### src/rtl/tr_err_pkg.sv
// rtl/tr_err_pkg.sv - shared state encoding for the timing-error detector
package tr_err_pkg;

    localparam int unsigned TR_ERR_STATE_W = 2;

    typedef enum logic [TR_ERR_STATE_W-1:0] {
        IDLE   = 2'd0,
        EVAL   = 2'd1,
        REPORT = 2'd2
    } tr_err_state_t;

endpackage

### src/rtl/tr_err_cmp.sv
// rtl/tr_err_cmp.sv - full-width main/shadow mismatch detector with corrected-data mux
module tr_err_cmp #(
    parameter int WIDTH = 8
) (
    input  logic [WIDTH-1:0] m_i,
    input  logic [WIDTH-1:0] s_i,
    output logic             mismatch_o,
    output logic [WIDTH-1:0] corr_o
);

    // The shadow copy was taken later and is trusted whenever the two disagree.
    assign mismatch_o = (m_i != s_i);
    assign corr_o     = mismatch_o ? s_i : m_i;

endmodule

### src/rtl/tr_err_detect.sv
// rtl/tr_err_detect.sv - sample/Err1/Err0 error responder; TR_ERR_CNT_EN adds a saturating error counter
module tr_err_detect
    import tr_err_pkg::*;
#(
    parameter int WIDTH = 8,
    parameter int CNT_W = 8
) (
    input  logic             clk,
    input  logic             rst,
    input  logic [WIDTH-1:0] d,
    input  logic             sample,
    output logic             Err1,
    output logic             Err0,
    output logic [WIDTH-1:0] q,
    output logic [CNT_W-1:0] err_cnt
);

    tr_err_state_t    state_q, state_d;
    logic [WIDTH-1:0] m_q, m_d;
    logic [WIDTH-1:0] s_q, s_d;
    logic [WIDTH-1:0] q_q, q_d;
    logic             sample_q;
    logic             err_q, err_d;
    logic             err1_q, err1_d;
    logic             err0_q, err0_d;
    logic             rise;
    logic             mismatch;
    logic [WIDTH-1:0] corr;

    tr_err_cmp #(.WIDTH(WIDTH)) u_cmp (
        .m_i        (m_q),
        .s_i        (s_q),
        .mismatch_o (mismatch),
        .corr_o     (corr)
    );

    assign rise = sample & ~sample_q;

    always_comb begin
        state_d = state_q;
        m_d     = m_q;
        s_d     = s_q;
        q_d     = q_q;
        err_d   = err_q;
        err1_d  = err1_q;
        err0_d  = err0_q;
        case (state_q)
            IDLE: begin
                err1_d = 1'b0;
                err0_d = 1'b0;
                if (rise) begin
                    s_d     = d;
                    state_d = EVAL;
                end else begin
                    m_d = d;
                end
            end
            EVAL: begin
                err_d   = mismatch;
                q_d     = corr;
                err1_d  = mismatch;
                err0_d  = ~mismatch;
                state_d = REPORT;
            end
            REPORT: begin
                // Return-to-zero only once the controller has released sample.
                if (!sample) begin
                    err1_d  = 1'b0;
                    err0_d  = 1'b0;
                    state_d = IDLE;
                end else begin
                    err1_d = err_q;
                    err0_d = ~err_q;
                end
            end
            default: begin
                err1_d  = 1'b0;
                err0_d  = 1'b0;
                state_d = IDLE;
            end
        endcase
    end

    always_ff @(posedge clk) begin
        if (!rst) begin
            state_q  <= IDLE;
            m_q      <= '0;
            s_q      <= '0;
            q_q      <= '0;
            sample_q <= 1'b0;
            err_q    <= 1'b0;
            err1_q   <= 1'b0;
            err0_q   <= 1'b0;
        end else begin
            state_q  <= state_d;
            m_q      <= m_d;
            s_q      <= s_d;
            q_q      <= q_d;
            sample_q <= sample;
            err_q    <= err_d;
            err1_q   <= err1_d;
            err0_q   <= err0_d;
        end
    end

`ifdef TR_ERR_CNT_EN
    logic [CNT_W-1:0] cnt_q, cnt_d;

    always_comb begin
        cnt_d = cnt_q;
        if (state_q == EVAL && mismatch && cnt_q != {CNT_W{1'b1}}) begin
            cnt_d = cnt_q + {{(CNT_W-1){1'b0}}, 1'b1};
        end
    end

    always_ff @(posedge clk) begin
        if (!rst) begin
            cnt_q <= '0;
        end else begin
            cnt_q <= cnt_d;
        end
    end

    assign err_cnt = cnt_q;
`else
    assign err_cnt = '0;
`endif

    assign Err1 = err1_q;
    assign Err0 = err0_q;
    assign q    = q_q;

endmodule

### config.mk
export PLATFORM = asap7
export DESIGN_NAME = tr_err_detect
export DESIGN_NICKNAME = d
export VERILOG_FILES = /design/src/rtl/tr_err_pkg.sv /design/src/rtl/tr_err_cmp.sv /design/src/rtl/tr_err_detect.sv
export SDC_FILE = /design/constraint.sdc
export NUM_CORES = 1
export LEC_CHECK = 0
export BUFFER_PORTS_ARGS = -buffer_cell BUFx3_ASAP7_75t_R
export CORE_MARGIN = 2
export CORE_UTILIZATION = 30
export CORNER = TC
export CTS_BUF_LIST = BUFx2_ASAP7_75t_R
export CTS_CLUSTER_SIZE = 30
export DETAILED_ROUTE_END_ITERATION = 7
export GPL_TIMING_DRIVEN = 0
export SYNTH_ARGS = -nofsm -noshare
export SYNTH_HDL_FRONTEND = slang
export SYNTH_SLANG_ARGS = --single-unit
### constraint.sdc
# times in ps, capacitances in fF
create_clock -name clk -period 265 [get_ports clk]
set_clock_uncertainty 5 [all_clocks]
set_input_delay 26.5 -clock clk [delete_from_list [all_inputs] [get_ports clk]]
set_output_delay 26.5 -clock clk [all_outputs]
set_load 1 [all_outputs]
---- After elaboration in Yosys (flattened, before gate mapping) ----
Index checks and enable logic that the tools add are counted.
word-level totals
  flip-flop bits (word level) ............. 30
  bits of input ports ..................... 11
  output and inout bits ................... 18
  logic and storage cells ................. 30
cells by class
  equality and inequality tests ........... 5
  muxes and demuxes ....................... 8
  bitwise logic cells ..................... 5
  reductions and logical operators ........ 4
operators with widths
  cell                                                 count
  two-way mux 8 bit                                    1
  != test 8 bit                                        1
  case mux 2 bit (3 select lines)                      1
  AND reduction 2 bit                                  3
  two-way mux 2 bit                                    2
  != test 2 bit, second input constant                 2
  inverter 1 bit                                       4
  case mux 1 bit (2 select lines)                      2
  equality test 2 x 1 -> 1 bit, second input constant  1
  equality test 2 bit, second input constant           1
  logical NOT 2 bit                                    1
  two-way mux 1 bit                                    2
  AND 1 bit                                            1

---- Depth between registers and ports, before layout ----
Gate-level depths: netlist of run 1.
  depth after elaboration ................. 4
  mapped depth ............................ 7
  mapped depth without buffers ............ 4

---- By module ----
From an unflattened synthesis of run 1, not the netlist that was laid out.
unflattened totals
  cells, all modules ...................... 160
  area, all modules ....................... 20.135 µm²
by module, submodules not included
  module         instances  cells an instance  area an instance (µm²)  seq. area each (µm²)
  tr_err_detect  1          142                18.050                  8.748
  tr_err_cmp     1          18                 2.085                   0.000

---- Worst setup path before layout of run 1 ----
OpenSTA, ideal clock, no wires.
  path kind ............................... reg2reg
  start ................................... register state_q[1]
  end ..................................... register m_q[6]
  library setup time ...................... 20.1 ps
  data arrival time ....................... 184.1 ps
  data required time ...................... 239.9 ps
  path slack .............................. 55.8 ps
  cell stages (with the launch flop) ...... 8
  buffers on the path ..................... 3
  clock period less this slack ............ 209.2 ps
  cell sequence ........................... DFFHQNx1 > BUFx6f > NAND2x2 > AO21x2 > BUFx6f > BUFx12f > NAND2x1 > OA211x2
between the ends
  word-level cells in the longest chain between the ends .. 2
ends and longest elaborated chain
  element                               line                 text
  start: declaration                    tr_err_detect.sv:18  tr_err_state_t state_q, state_d;
  start signal: assignment              tr_err_detect.sv:95  state_q <= state_d;
  logical NOT 2 bit                     tr_err_detect.sv:47  case (state_q)
  AND reduction 2 bit (no source line)  n/a
  end signal: assignment                tr_err_detect.sv:96  m_q <= m_d;
  end: declaration                      tr_err_detect.sv:19  logic [WIDTH-1:0] m_q, m_d;
Every way passes these cells.
A chain may end at the register's enable or synchronous reset.

---- Worst setup path in the final report of run 1 ----
  start ................................... register state_q[0]
  end ..................................... register s_q[7]
between the ends
  word-level cells in the longest chain between the ends .. 2
ends and longest elaborated chain
  element                               line                 text
  logical NOT 2 bit                     tr_err_detect.sv:47
  AND reduction 2 bit (no source line)  n/a
  end signal: assignment                tr_err_detect.sv:88  s_q <= '0;
  end signal: assignment                tr_err_detect.sv:97  s_q <= s_d;
  end: declaration                      tr_err_detect.sv:20  logic [WIDTH-1:0] s_q, s_d;
Every way passes these cells.

==> results of run 1 <==
## placed cells by master (no fill, tap or decap), types with 3 or more instances in the layout
master,count
BUFx2,27
OA211x2,24
DFFHQNx1,30
INVx1,13
AND4x1,3
BUFx6f,3
NAND2x1,26
XNOR2x2,8
OA21x2,3
AND2x2,3
BUFx3,21
TIELOx1,8
## report_power, final
| group | total, mW | switching, mW | internal [mW] |
|---|---|---|---|
| Clock | 0.0705 | 0.0457 | 0.0248 |
| Combinational | 0.0667 | 0.0265 | 0.0402 |
| Sequential | 0.156 | 0.00874 | 0.147 |
## routing by layer
layer,vias to the layer above,wire [um]
M1,519,-
M2,631,144
M3,50,161
M4,23,16
M5,0,23
M6,0,0
M7,-,0
## worst max-delay path by stage
| stage | startpoint | slack (ps) | to |
|---|---|---|---|
| after detailed placement | state_q[0] | 48 | Err0 |
| after CTS | state_q[0] | 42 | s_q[7] |
| after floorplan | state_q[1] | 56 | m_q[6] |
| after global placement | state_q[0] | 48 | Err0 |
| after global routing | state_q[0] | 38 | s_q[7] |
| final | state_q[0] | 43 | s_q[7] |
## cell families (layout without fill, tap and decap cells)
kind of cell              Yosys count  count (layout)  share of synthesized area [%]
and+or+nand+nor                    37              37                           18.8
buffers and inverters              30              67                           11.5
xor gates and xnor gates            8               8                           6.63
AOI/OAI and AO/OA                  30              30                           17.6
DFF                                30              30                           45.2
other                               1               8                          0.226
## repair_timing
item / CTS / global route
resized for setup: 0 / 0
hold endpoints to repair: 13 / 2
hold buffers: 8 / 1
setup buffers: 0 / 0
## sequential cells by signal, summed over array words and instances (netlist names)
name	count
Err0	1
state_q	2
err_q	1
Err1	1
q	8
s_q	8
sample_q	1
m_q	8
## worst max-delay path, cell delays in order (launching register included)
cell and delay [ps]:
DFFHQNx1 71, AND2x4 34, NAND3x2 31, BUFx6f 30, NAND2x1 9, OA211x2 35
## per-stage QoR
step / power [mW] / instance area [um2] / hold WS, ps
CTS: 0.295 / 24.2 / 0.216
floorplan: 0.213 / 19.7 / 28.5
detailed placement: 0.227 / 23.1 / 47.3
finish: 0.293 / 24.3 / 5.81
global route: 0.303 / 24.3 / 3.23
global placement: 0.227 / 23.1 / 47.5
## cell type report
cell class / instances / area (um2)
timing repair buffer: 29 / 2.41
fill: 310 / 37.8
tap: 58 / 1.69
clock inverter: 2 / 0.117
sequential: 30 / 8.75
buffer: 17 / 1.66
tie: 8 / 0.350
clock buffer: 6 / 0.437
multi-input combinational: 75 / 8.33
inverter: 13 / 0.569
==> results.txt, run 1 <==
run status: finished, final reports clean
Detailed Route WL: 344 um
pre-CTS setup slack: 48.0 ps
placed insts: 221
CTS tree: done
Tot GR Track Use: 2.98%
flops & latches, synth: 30
Yosys warning count: 1
Critical Path Start Type: flop
number of CTS-inserted buffers: 5
num rows: 29
Worst R2R End: s_q[7]
sequential area share after synthesis: 45.2%
Mapped Area: 19.3 um2
H-tree lvl count: 2
Pwr Density: 12100 nW/um2
setup slack, reg-to-reg: 43 ps
gr ovfl total: 0
share of layout cells above drive strength 1: 53.9%
GR Util M2: 6.40%
Tcrit/Tclk final: 83.7%
Die X: 12.0 um
fin nets: 190
synth top area cells: DFFHQNx1, OA211x2, NAND2x1
HP Start: rst
P&R area growth vs syn: 25.6%
Setup CP Type: reg -> reg
f_max: 4.51 GHz
peak supply drop: 0.00269 V
GP Congestion: 0.529
Wirelength per Cell: 1.45 um
Ports: 29
Die Area: 145 um2
DP HPWL: 263 um
Worst setup EP type: flop
vias per std cell: 5.14
cells after synthesis: 136
final setup vio count: 0
async set-reset flop share out of synthesis: 0%
Max Slew Vio Count: 0
Antenna Nets Post-Route: 0
fin cells: 238
Synth area leader: DFFHQNx1
largest net degree at the start of global routing: 11
Netlist cell types: 21
IO Port Bufs: 20
setup TNS: 0 ps
clock buffer depth: 2
CTS clk-pin slew, worst paths: 30 ps
DR pass1 iterations: 3
Worst Path Required: 305 ps
final hold violation count: 0
Slew HR: 84.2%
hold endpoint: Err1
RSZ-0062 raised after global routing: no
final critical-path required period: 222 ps
Worst Hold Class: in -> reg
worst-margin pin slew: 50.6 ps
final worst setup slack: 43.2 ps
reg-to-reg critical path startpoint: state_q[0]
GR Layer Usage M3: 5.49%
die height: 12.0 um
Ant. Diodes: 0
DRC viols: 0
post-synth top area share: 45.2%
Root Driver: BUFx2
drt initial violations: 40
Finished Core Util: 39.1%
M4 Use GR: 0.971%
critical path peak fanout: 10
Hold Path Depth: 3
Avg Inst Size Synth: 0.142 um2
Synth Flop Type: DFFHQNx1
vias in the first global route: 1123
Max Cap Viol: 0
reg2reg path depth: 5
core footprint: 62.2 um2
top cells by count, synth: DFFHQNx1, NAND2x1, OA211x2, INVx1, BUFx2
CP Data Arrival Time: 262 ps
Leak: 21.2 nW
global routing's busiest layer: M2
most common cell in the netlist: DFFHQNx1
vias post-DR: 1223
CTS sink count: 30
clock latency on the worst-skew pair: 50 ps
first-pass GRT wire length: 563 um
Initial Util: 31.1%
(Power assumes the default switching activity.)
==> inputs of run 2 (changes only) <==
Clock period 265 ps to 220 ps, I/O delays scaled along.
==> results.txt, run 2 (synthesis results as in run 1) <==
run status: finished, final reports clean
Critical Path Start Type: flop
final critical-path required period: 213 ps
IO Port Bufs: 20
Detailed Route WL: 352 um
Hold Path Depth: 3
CTS tree: done
DP HPWL: 263 um
drt initial violations: 23
HP Start: rst
vias in the first global route: 1144
gr ovfl total: 0
die height: 12.0 um
Tot GR Track Use: 3.01%
vias post-DR: 1251
hold endpoint: Err1
peak supply drop: 0.00325 V
final hold violation count: 0
Leak: 22.5 nW
Pwr Density: 14300 nW/um2
Max Slew Vio Count: 0
Antenna Nets Post-Route: 0
setup TNS: 0 ps
DRC viols: 0
CTS sink count: 30
number of CTS-inserted buffers: 5
core footprint: 62.2 um2
Worst Hold Class: in -> reg
reg-to-reg critical path startpoint: state_q[0]
GP Congestion: 0.529
largest net degree at the start of global routing: 11
Wirelength per Cell: 1.44 um
reg2reg path depth: 5
num rows: 29
DR pass1 iterations: 3
worst-margin pin slew: 48.7 ps
first-pass GRT wire length: 569 um
Ant. Diodes: 0
H-tree lvl count: 2
clock buffer depth: 2
Worst Path Required: 257 ps
Root Driver: BUFx2
Setup CP Type: reg -> reg
Die X: 12.0 um
RSZ-0062 raised after global routing: no
CTS clk-pin slew, worst paths: 31 ps
CP Data Arrival Time: 250 ps
final worst setup slack: 7.17 ps
vias per std cell: 5.11
setup slack, reg-to-reg: 7 ps
final setup vio count: 0
share of layout cells above drive strength 1: 55.6%
Die Area: 145 um2
pre-CTS setup slack: 3.04 ps
most frequent cells in the layout: DFFHQNx1, BUFx2, NAND2x1
clock latency on the worst-skew pair: 50 ps
f_max: 4.70 GHz
Worst setup EP type: flop
Worst R2R End: Err0
Initial Util: 31.1%
commonest non-fill, non-tap cell in the layout: DFFHQNx1
Slew HR: 84.8%
Ports: 29
Tcrit/Tclk final: 96.7%
Max Cap Viol: 0
critical path peak fanout: 10
fin nets: 197
P&R area growth vs syn: 29.5%
## run 2: cell count changes in the layout (fill, tap and decap cells not counted), sizes merged
cell | previous run | this run
BUF | 52 | 59
## run 2: per-stage QoR
| stage | utilization (%) | cells | power (mW) | area, um2 | hold slack, ps |
|---|---|---|---|---|---|
| floorplan | - | 143 | 0.257 | 19.7 | 24.0 |
| global placement | 37.2 | 221 | 0.273 | 23.1 | 43.0 |
| global route | 40.3 | 245 | 0.370 | 25.0 | 0.360 |
| CTS | 39.3 | 239 | 0.356 | 24.5 | 0.103 |
| detailed placement | 37.2 | 221 | 0.273 | 23.1 | 42.8 |
| finish | 40.3 | 245 | 0.359 | 25.0 | 0.361 |
## run 2: metal layers
metal	vias to the layer above	part of all wire, %	GRT usage, %	wire length, um
M7	-	0	0	0
M6	0	0	0	0
M5	0	6.0	1.80	21
M4	22	5.4	0.998	19
M3	60	47	5.57	165
M2	636	41	6.40	145
M1	533	-	-	-
## run 2: layout make-up
type,count,area (um2)
sequential,30,8.75
tie,8,0.350
inverter,13,0.569
fill,310,37.1
timing repair buffer,37,3.27
buffer,16,1.55
clock inverter,2,0.117
tap,58,1.69
multi-input combinational,75,8.33
clock buffer,6,0.437
## run 2: worst max-delay path, stage by stage, from the launching register on
cell,delay (ps)
DFFHQNx1,71
INVx1,23
AND2x2,26
BUFx4f,27
AND4x1,34
AO21x1,17
## run 2: timing repair
| action | 4_1_cts | 5_1_grt |
|---|---|---|
| resized for setup | 0 | 1 |
| pin swaps | 1 | 0 |
| setup buffers | 1 | 6 |
| hold endpoints to repair | 17 | 1 |
| setup endpoints to repair | 2 | 3 |
| hold buffers | 9 | 1 |
## run 2: worst max-delay path by stage
| stage | from | to | slack [ps] | depth (start not counted) |
|---|---|---|---|---|
| finish | state_q[0] | Err0 | 7 | 5 |
| global route | state_q[0] | Err0 | 0.07 | 5 |
| CTS | state_q[1] | m_q[7] | 2 | 7 |
| detailed placement | state_q[0] | Err0 | 3 | 5 |
| global placement | state_q[0] | Err0 | 3 | 5 |
| floorplan | state_q[1] | m_q[6] | 11 | 7 |
## run 2: where the power goes
group	total, mW	switching (mW)	internal (mW)
sequential	0.188	0.0106	0.178
clock	0.0854	0.0555	0.0298
combinational	0.0852	0.0330	0.0522
total	0.359	0.0991	0.260
==> inputs of run 3 (changes only) <==
==> constraint.sdc (replaced) <==
# times in ps, capacitances in fF
create_clock -name clk -period 220 [get_ports clk]
set_clock_uncertainty 5 [all_clocks]
set_input_delay 44 -clock clk [delete_from_list [all_inputs] [get_ports clk]]
set_output_delay 44 -clock clk [all_outputs]
set_load 1 [all_outputs]
==> results.txt, run 3 (synthesis results as in run 1) <==
run status: finished, final reports clean
Wirelength per Cell: 1.49 um
setup TNS: 0 ps
Die Area: 145 um2
Die X: 12.0 um
core footprint: 62.2 um2
Leak: 21.8 nW
fin cells: 235
Ports: 29
Tcrit/Tclk final: 96.7%
CTS sink count: 30
combinational share of power: 23.1%
Worst Hold Class: in -> reg
f_max: 4.70 GHz
vias in the first global route: 1099
CP Data Arrival Time: 250 ps
sw power: 0.0979 mW
P&R area growth vs syn: 25.7%
final critical-path required period: 213 ps
vias post-DR: 1219
Worst Path Required: 257 ps
num rows: 29
Finished Core Util: 39.1%
Slew HR: 84.8%
Critical Path Start Type: flop
Power Total: 0.355 mW
DRC viols: 0
placed insts: 221
first-pass GRT wire length: 557 um
commonest non-fill, non-tap cell in the layout: DFFHQNx1
Max Cap Viol: 0
drt initial violations: 44
Initial Util: 31.1%
Tot GR Track Use: 2.97%
Ant. Diodes: 0
CTS clk-pin slew, worst paths: 29 ps
IO Port Bufs: 20
Max Slew Vio Count: 0
critical path peak fanout: 10
most frequent cells in the layout: DFFHQNx1, NAND2x1, OA211x2, BUFx3, BUFx2
Root Driver: BUFx2
RSZ-0062 raised after global routing: no
Setup CP Type: reg -> reg
number of CTS-inserted buffers: 5
Clk network pwr share: 23.9%
die height: 12.0 um
worst-margin pin slew: 48.6 ps
register share of total power: 53.0%
Worst setup EP type: flop
Pwr Density: 14600 nW/um2
Detailed Route WL: 349 um
clock latency on the worst-skew pair: 50 ps
gr ovfl total: 0
DP HPWL: 263 um
vias per std cell: 5.19
DR pass1 iterations: 3
GP Congestion: 0.529
fin nets: 187
largest net degree at the start of global routing: 11
peak supply drop: 0.00324 V
Area after DPL: 23.1 um2
Design Area, Final: 24.3 um2
CTS tree: done
final setup vio count: 0
H-tree lvl count: 2
clock buffer depth: 2
switching share of power: 27.6%
share of layout cells above drive strength 1: 53.1%
Antenna Nets Post-Route: 0
Internal Power: 0.257 mW
final hold violation count: 0
-- run 3: cell types whose count changed in the layout (fill, tap and decap cells not counted) --
| cell | previous run | this run |
|---|---|---|
| BUFx2 | 28 | 18 |
-- run 3: routing by layer --
metal / GRT usage (%) / wire length (um) / vias up
M1: - / - / 513
M2: 6.33 / 140 / 621
M3: 5.36 / 163 / 63
M4: 1.24 / 25 / 22
M5: 1.69 / 20 / 0
M6: 0 / 0 / 0
M7: 0 / 0 / -
-- run 3: cell type report --
type,count,area (um2)
fillers,307,37.8
flip-flops and latches,30,8.75
multi-input cells,75,8.33
repair buffers,27,2.54
well taps,58,1.69
plain buffers,16,1.55
inverters,13,0.569
clock buffers,6,0.437
tie cells,8,0.350
clock inverters,2,0.117
-- run 3: worst paths after layout --
kind,from,end,slack (ps),depth (start not counted)
setup / recovery,state_q[0],Err0,7,5
hold / removal,sample,sample_q,6,2
setup reg to reg,state_q[0],Err0,7,5
hold reg to reg,err_q,Err0,54,1
-- run 3: timing repair --
action                                  in CTS  in global routing
setup buffers                                1                  6
gates resized for setup                      0                  1
pin swaps                                    1                  0
hold buffers                                 0                  0
endpoints found under the hold margin        0                  0
endpoints found under the setup margin       2                  3
-- run 3: through the flow --
stage          setup WS, ps  hold slack, ps
2_1_floorplan          10.8            46.0
3_5_place_dp           3.04            55.1
6_report               7.30            6.18
4_1_cts                2.36            5.29
5_1_grt              0.0601            2.85
3_3_place_gp           2.97            54.5
-- run 3: critical path, cell delays in order, from the launching register on --
cell      delay (ps)
DFFHQNx1          71
INVx1             23
AND2x2            26
BUFx4f            27
AND4x1            34
AO21x1            17
-- run 3: power by group through the flow --
| stage | combinational [mW] | sequential, mW | clock, mW |
|---|---|---|---|
| 6_report | 0.0822 | 0.188 | 0.0850 |
| 5_1_grt | 0.0863 | 0.189 | 0.0911 |
| 4_1_cts | 0.0794 | 0.188 | 0.0859 |
| 3_5_place_dp | 0.0778 | 0.195 | 0 |
| 3_3_place_gp | 0.0777 | 0.195 | 0 |
| 2_1_floorplan | 0.0626 | 0.194 | 0 |
